File: config.mk
export PLATFORM = asap7
export DESIGN_NAME = banco_reg_param_flat
export DESIGN_NICKNAME = d
export VERILOG_FILES = /design/src/rtl/banco_reg_param_pkg.sv /design/src/rtl/banco_reg_param_if.sv /design/src/rtl/placar_pendentes.sv /design/src/rtl/banco_reg_param.sv /design/src/flat_wrapper.sv
export SDC_FILE = /design/constraint.sdc
export NUM_CORES = 2
export LEC_CHECK = 0
export ABC_AREA = 1
export BUFFER_PORTS_ARGS = -buffer_cell BUFx4_ASAP7_75t_R
export CAP_MARGIN = 40
export CORE_MARGIN = 0.75
export CORE_UTILIZATION = 35
export CORNER = WC
export DETAILED_ROUTE_END_ITERATION = 16
export PLACE_DENSITY_LB_ADDON = 0.15
export SYNTH_ARGS = -nofsm -noshare
export SYNTH_HDL_FRONTEND = slang
export SYNTH_SLANG_ARGS = --single-unit
File: constraint.sdc
# times in ps, capacitances in fF
create_clock -name clock -period 870 [get_ports clock]
set_clock_uncertainty 20 [all_clocks]
set_input_delay 43.5 -clock clock [delete_from_list [all_inputs] [get_ports clock]]
set_output_delay 43.5 -clock clock [all_outputs]
set_load 0.5 [all_outputs]
File: src/rtl/banco_reg_param_pkg.sv
// Shared definitions for the parametrised register file.
// Provides the clear-sequencer state type, the default parameter values and
// the helper that derives the address width from the register count.
package pkg_banco_reg;

    typedef enum logic [0:0] {
        LIMPA,
        ATIVO
    } estado_t;

    localparam int unsigned LARGURA_PADRAO  = 32;
    localparam int unsigned NUM_REGS_PADRAO = 64;

    function automatic int unsigned end_largura(input int unsigned n);
        return $clog2(n);
    endfunction

endpackage

File: src/rtl/banco_reg_param_if.sv
// Bus between the control unit and the register file.
// master: control unit (drives write/read/reserve requests, receives data,
//         pending bits and pronto).
// slave : register file.
interface banco_reg_param_if
    import pkg_banco_reg::*;
#(
    parameter int unsigned LARGURA  = LARGURA_PADRAO,
    parameter int unsigned NUM_REGS = NUM_REGS_PADRAO
) ();

    localparam int unsigned END = end_largura(NUM_REGS);

    logic               reg_write;
    logic [END-1:0]     reg_escrita;
    logic [LARGURA-1:0] escreve_dado;
    logic [END-1:0]     reg_leitura1;
    logic [END-1:0]     reg_leitura2;
    logic               reserva;
    logic [END-1:0]     reg_reserva;
    logic [LARGURA-1:0] dado1;
    logic [LARGURA-1:0] dado2;
    logic               pendente1;
    logic               pendente2;
    logic               pronto;

    modport master (
        output reg_write, reg_escrita, escreve_dado, reg_leitura1, reg_leitura2,
               reserva, reg_reserva,
        input  dado1, dado2, pendente1, pendente2, pronto
    );

    modport slave (
        input  reg_write, reg_escrita, escreve_dado, reg_leitura1, reg_leitura2,
               reserva, reg_reserva,
        output dado1, dado2, pendente1, pendente2, pronto
    );

endinterface

File: src/rtl/placar_pendentes.sv
// Per-register pending scoreboard.
// Ports: clock/reset (sync, active-high, clears every bit); i_set/i_set_end
// mark a register pending; i_limpa/i_limpa_end clear one; i_leitura1/2 select
// the bits shown on o_pend1/2 (combinational).
module placar_pendentes
    import pkg_banco_reg::*;
#(
    parameter int unsigned NUM_REGS = NUM_REGS_PADRAO,
    localparam int unsigned END = end_largura(NUM_REGS)
) (
    input  logic           clock,
    input  logic           reset,
    input  logic           i_set,
    input  logic [END-1:0] i_set_end,
    input  logic           i_limpa,
    input  logic [END-1:0] i_limpa_end,
    input  logic [END-1:0] i_leitura1,
    input  logic [END-1:0] i_leitura2,
    output logic           o_pend1,
    output logic           o_pend2
);

    logic [NUM_REGS-1:0] r_pend;

    // Set is applied after clear so a reserve beats a same-cycle write.
    always_ff @(posedge clock) begin
        if (reset) begin
            r_pend <= '0;
        end else begin
            if (i_limpa) r_pend[i_limpa_end] <= 1'b0;
            if (i_set)   r_pend[i_set_end]   <= 1'b1;
        end
    end

    assign o_pend1 = r_pend[i_leitura1];
    assign o_pend2 = r_pend[i_leitura2];

endmodule

File: src/rtl/banco_reg_param.sv
// Parametrised MIPS register file: two combinational read ports, one clocked
// write port, optional hardwired zero register, optional write-to-read bypass,
// a post-reset clear sequencer and a per-register pending scoreboard.
// Ports: clock, reset (sync, active-high, restarts the clear sequence);
// bus (slave modport) carrying write/read/reserve requests, data, pending
// bits and pronto.
module banco_reg_param
    import pkg_banco_reg::*;
#(
    parameter int unsigned LARGURA   = LARGURA_PADRAO,
    parameter int unsigned NUM_REGS  = NUM_REGS_PADRAO,
    parameter bit          ZERO_FIXO = 1'b1,
    parameter bit          BYPASS    = 1'b1
) (
    input logic               clock,
    input logic               reset,
    banco_reg_param_if.slave  bus
);

    localparam int unsigned    END    = end_largura(NUM_REGS);
    localparam logic [END-1:0] ULTIMO = END'(NUM_REGS - 1);

    estado_t            r_estado;
    estado_t            w_estado_prox;
    logic [END-1:0]     r_contador;
    logic [LARGURA-1:0] r_regs [NUM_REGS];

    logic               w_ativo;
    logic               w_escreve;
    logic               w_reserva;
    logic [END-1:0]     w_end [2];
    logic               w_pend_placar [2];
    logic [LARGURA-1:0] w_dado [2];
    logic               w_pend [2];

    assign w_ativo = (r_estado == ATIVO);

    // Effective write/reserve: only in ATIVO, never while resetting, never to r0
    // when it is hardwired.
    assign w_escreve = w_ativo && !reset && bus.reg_write &&
                       !(ZERO_FIXO && (bus.reg_escrita == '0));
    assign w_reserva = w_ativo && !reset && bus.reserva &&
                       !(ZERO_FIXO && (bus.reg_reserva == '0));

    always_comb begin
        w_estado_prox = r_estado;
        if ((r_estado == LIMPA) && (r_contador == ULTIMO)) w_estado_prox = ATIVO;
    end

    always_ff @(posedge clock) begin
        if (reset) begin
            r_estado   <= LIMPA;
            r_contador <= '0;
        end else begin
            r_estado <= w_estado_prox;
            if (r_estado == LIMPA) r_contador <= r_contador + END'(1);
        end
    end

    // Storage has no reset of its own: the clear sequence zeroes it one word
    // per cycle.
    always_ff @(posedge clock) begin
        if (!reset) begin
            if (r_estado == LIMPA) begin
                r_regs[r_contador] <= '0;
            end else if (w_escreve) begin
                r_regs[bus.reg_escrita] <= bus.escreve_dado;
            end
        end
    end

    placar_pendentes #(
        .NUM_REGS (NUM_REGS)
    ) u_placar (
        .clock       (clock),
        .reset       (reset),
        .i_set       (w_reserva),
        .i_set_end   (bus.reg_reserva),
        .i_limpa     (w_escreve),
        .i_limpa_end (bus.reg_escrita),
        .i_leitura1  (bus.reg_leitura1),
        .i_leitura2  (bus.reg_leitura2),
        .o_pend1     (w_pend_placar[0]),
        .o_pend2     (w_pend_placar[1])
    );

    assign w_end[0] = bus.reg_leitura1;
    assign w_end[1] = bus.reg_leitura2;

    always_comb begin
        for (int p = 0; p < 2; p++) begin
            w_dado[p] = r_regs[w_end[p]];
            w_pend[p] = w_pend_placar[p];
            if (BYPASS && w_escreve && (w_end[p] == bus.reg_escrita)) begin
                w_dado[p] = bus.escreve_dado;
                w_pend[p] = w_reserva && (bus.reg_reserva == bus.reg_escrita);
            end
            if (!w_ativo || (ZERO_FIXO && (w_end[p] == '0))) begin
                w_dado[p] = '0;
                w_pend[p] = 1'b0;
            end
        end
    end

    assign bus.dado1     = w_dado[0];
    assign bus.dado2     = w_dado[1];
    assign bus.pendente1 = w_pend[0];
    assign bus.pendente2 = w_pend[1];
    assign bus.pronto    = w_ativo;

endmodule

File: src/flat_wrapper.sv
// flat-port wrapper written by rule: the top's interface ports become plain ports
module banco_reg_param_flat import pkg_banco_reg::*;
#(
    parameter int unsigned LARGURA   = LARGURA_PADRAO,
    parameter int unsigned NUM_REGS  = NUM_REGS_PADRAO,
    parameter bit          ZERO_FIXO = 1'b1,
    parameter bit          BYPASS    = 1'b1
)
  (clock, reset, bus_reg_write, bus_reg_escrita, bus_escreve_dado, bus_reg_leitura1, bus_reg_leitura2, bus_reserva, bus_reg_reserva, bus_dado1, bus_dado2, bus_pendente1, bus_pendente2, bus_pronto);
  banco_reg_param_if #(.LARGURA(LARGURA), .NUM_REGS(NUM_REGS)) bus_i ();
  input logic clock;
  input logic reset;
  input wire logic [$bits(bus_i.reg_write)-1:0] bus_reg_write;
  input wire logic [$bits(bus_i.reg_escrita)-1:0] bus_reg_escrita;
  input wire logic [$bits(bus_i.escreve_dado)-1:0] bus_escreve_dado;
  input wire logic [$bits(bus_i.reg_leitura1)-1:0] bus_reg_leitura1;
  input wire logic [$bits(bus_i.reg_leitura2)-1:0] bus_reg_leitura2;
  input wire logic [$bits(bus_i.reserva)-1:0] bus_reserva;
  input wire logic [$bits(bus_i.reg_reserva)-1:0] bus_reg_reserva;
  output wire logic [$bits(bus_i.dado1)-1:0] bus_dado1;
  output wire logic [$bits(bus_i.dado2)-1:0] bus_dado2;
  output wire logic [$bits(bus_i.pendente1)-1:0] bus_pendente1;
  output wire logic [$bits(bus_i.pendente2)-1:0] bus_pendente2;
  output wire logic [$bits(bus_i.pronto)-1:0] bus_pronto;
  assign bus_i.reg_write = bus_reg_write;
  assign bus_i.reg_escrita = bus_reg_escrita;
  assign bus_i.escreve_dado = bus_escreve_dado;
  assign bus_i.reg_leitura1 = bus_reg_leitura1;
  assign bus_i.reg_leitura2 = bus_reg_leitura2;
  assign bus_i.reserva = bus_reserva;
  assign bus_i.reg_reserva = bus_reg_reserva;
  assign bus_dado1 = bus_i.dado1;
  assign bus_dado2 = bus_i.dado2;
  assign bus_pendente1 = bus_i.pendente1;
  assign bus_pendente2 = bus_i.pendente2;
  assign bus_pronto = bus_i.pronto;
  banco_reg_param #(.LARGURA(LARGURA), .NUM_REGS(NUM_REGS), .ZERO_FIXO(ZERO_FIXO), .BYPASS(BYPASS)) u_core (.clock(clock), .reset(reset), .bus(bus_i));
endmodule
==> metrics.txt <==
status completed; M2 usage 35.00%; H-tree levels 4; M3 usage 29.77%; Fin Setup TNS 0 ps; largest family of logic cells by synthesized area compound AO/OA/AOI/OAI gates; Bufs on Longest Clock Path 4; CP endpoint kind flop; top post-synthesis cells by count 3350 x OAI21x1, 2611 x NAND2x1, 2118 x DFFHQNx1; Cells after Synth 19209; vias per cell between 9 and 10; CP Class reg2reg; gr usage total between 10 and 15%; P&R area growth vs syn 4.294%; GPL Wtd Cong a little under 0.6; layout cell share with drive strength beyond 1 between 10 and 15%; CTS root buf BUFx16f; Critical Path Start Type flop; RSZ-0062 raised after global routing false; CTS tree built; Routed Antenna Nets 0; Post-Syn Area 2345 µm²; XOR/XNOR Fraction of Synth Area 0.08206%; CP required between 900 and 1000 ps; Die Wd ~83 µm; total gr overflow 0; Die Area 6949 µm²; Final Hold Viols 0; maximum vdd drop about 1.5 mV; pin count of the biggest net entering global routing 65; r2r setup slk 39 ps; Cell variety after synth 39; final setup fails 0; MaxCap Viol Count 0; Worst Hold Depth 6; row count 302; synth top area cells DFFHQNx1 26%, OAI21x1 17%, NAND3x1 14%; Worst Path Arrival 955 ps; Fin Hold WS approximately 53 ps; ANT cells 0; leakage dissipation 27400 nW; end of the worst hold path u_core.r_regs[4][6]; Worst Reg-to-Reg Cells 10; #FFs+latches synth 2118; Primary FF master, synth DFFHQNx1; max_slew headroom 0.8600%; Seq/Total Area, Yosys 26.33%; Final Util 36.67%; I/O Buffers 126; Crit Reg-Reg Startpoint u_core.bus.pronto; Compound-Gate Fraction of Synth Area about a third; biggest area consumer among synthesized cells DFFHQNx1; worst skew pair latency 174 ps; post-synth top area share 26.33%; first-pass detailed-route iteration total 7; f_max 1203 MHz; reg2reg end u_core.r_regs[55][29]; Overall Power ~5.6 mW; Num CTS Buffers between 100 and 150; Worst Max-Slew Pin Slew around 320 ps; HPWL Detailed 55.14 mm; asr flop ratio synth 0%; Starting Density 35.16%; Top Ports around 130; CTS clk-pin slew, worst paths 22 ps; grt M4 use 3.110%; PwrDens 2307 nW/µm²; Avg WL per Cell around 4.3 µm; core area 6671 µm²; final net count 18840; YS warnings 1; Via Count 184842; Simple-Gate Fraction of Synth Area 28.32%; max-slew violations 0; adder and majority cell fraction of the synthesized area 0%; 1st-iter DRT viols 2379; CTS sink cnt 2118; GRT busiest layer M2; Final min period 831.2 ps; Hold WC Path Type in2reg; FILL cells between 30000 and 40000; Tcrit/Tclk final 95.54%; most common cell in the netlist OAI21x1; Die Y 83.36 µm; Hold Path Origin bus_escreve_dado[6]; Mean Syn Cell Area 0.1221 µm²; number of global-route vias before repair 153210; WL final 86.50 mm; crit path max fanout 29; drt drc 0; first-pass GRT wire length approximately 120 mm; Syn Nets approximately 19000
-- flip-flops by register name, indices dropped and copies added, names as in the netlist --
name,flops
u_core.r_contador,6
u_core.r_regs,2048
u_core.u_placar.r_pend,63
u_core.bus.pronto,1
-- stage by stage --
stage | setup WS (ps) | instance area (µm²) | cells
2_1_floorplan | 280.0 | 2345 | 19209
3_3_place_gp | 35.61 | 2352 | 19531
3_5_place_dp | 24.35 | 2352 | 19533
4_1_cts | 6.515 | 2446 | 19953
5_1_grt | 12.76 | 2446 | 19953
6_report | 38.80 | 2446 | 19953
-- worst max-delay path: stages (launching register included) --
cell	delay, ps
DFFHQNx1	94
OR3x1	56
AOI21x1	37
BUFx2	66
NAND2x1	39
NAND2x2	76
NOR3x2	93
INVx6	99
BUFx3	113
OAI21x1	32
NAND2x1	22
-- logic make-up (layout without fill, tap and decap cells) --
logic type	after synthesis	after routing
xor+xnor	12	12
buf+inv	4135	3819
simple gates	5824	5824
compound gates	7120	7120
flops	2118	2118
-- metal layers --
layer,up-vias,wire [µm],share of wire [%]
M7,-,2,0.0023
M6,2,0,0
M5,4,1393,1.6
M4,819,8173,9.4
M3,11315,42330,49
M2,109960,34600,40
M1,62742,-,-
-- cells in the final DEF, fill, tap and decap left out, drive strengths merged --
master	count
AND2	423
AND3	73
AND4	4
AO21	1545
AO22	6
AO221	16
AOI21	1259
AOI211	194
AOI22	67
AOI221	170
BUF	1677
CKINVDC	5
DFFHQN	2118
INV	2137
NAND2	2622
NAND3	2077
NOR2	576
NOR3	24
OA21	473
OA22	7
OAI21	3350
OAI22	33
OR2	3
OR3	22
XNOR2	8
XOR2	4
-- cell type report --
cell class,count,area [µm²],share of cell area (%)
inverter,2122,94.43,3.861
clock inverter,20,2.945,0.1204
multi-input combinational,12956,1476,60.34
clock buffer,242,79.02,3.231
tap,1060,30.91,1.264
timing repair buffer,1435,145.3,5.941
sequential,2118,617.6,25.25
-- worst max path at each step --
stage / startpoint / endpoint / slack, ps / cells past startpoint
4_1_cts: u_core.bus.pronto / bus_pendente1 / 7 / 8
6_report: u_core.bus.pronto / u_core.r_regs[55][29] / 39 / 10
5_1_grt: u_core.bus.pronto / bus_pendente1 / 13 / 8
2_1_floorplan: u_core.bus.pronto / u_core.r_regs[32][21] / 280 / 12
3_5_place_dp: bus_reg_escrita[4] / u_core.r_regs[0][8] / 24 / 12
3_3_place_gp: bus_reg_escrita[4] / u_core.r_regs[32][11] / 36 / 13
-- timing repair --
action	4_1_cts	5_1_grt
hold buffers	156	0
endpoints found under the hold margin	587	0
endpoints found under the setup margin	64	0
setup buffers	2	0
-- power breakdown --
group | internal, mW | switching (mW)
Combinational | 0.247 | 0.539
Sequential | 2.28 | 0.00179
Clock | 1.59 | 0.959
Total | 4.12 | 1.50
Power figures use the tool's default switching activity.
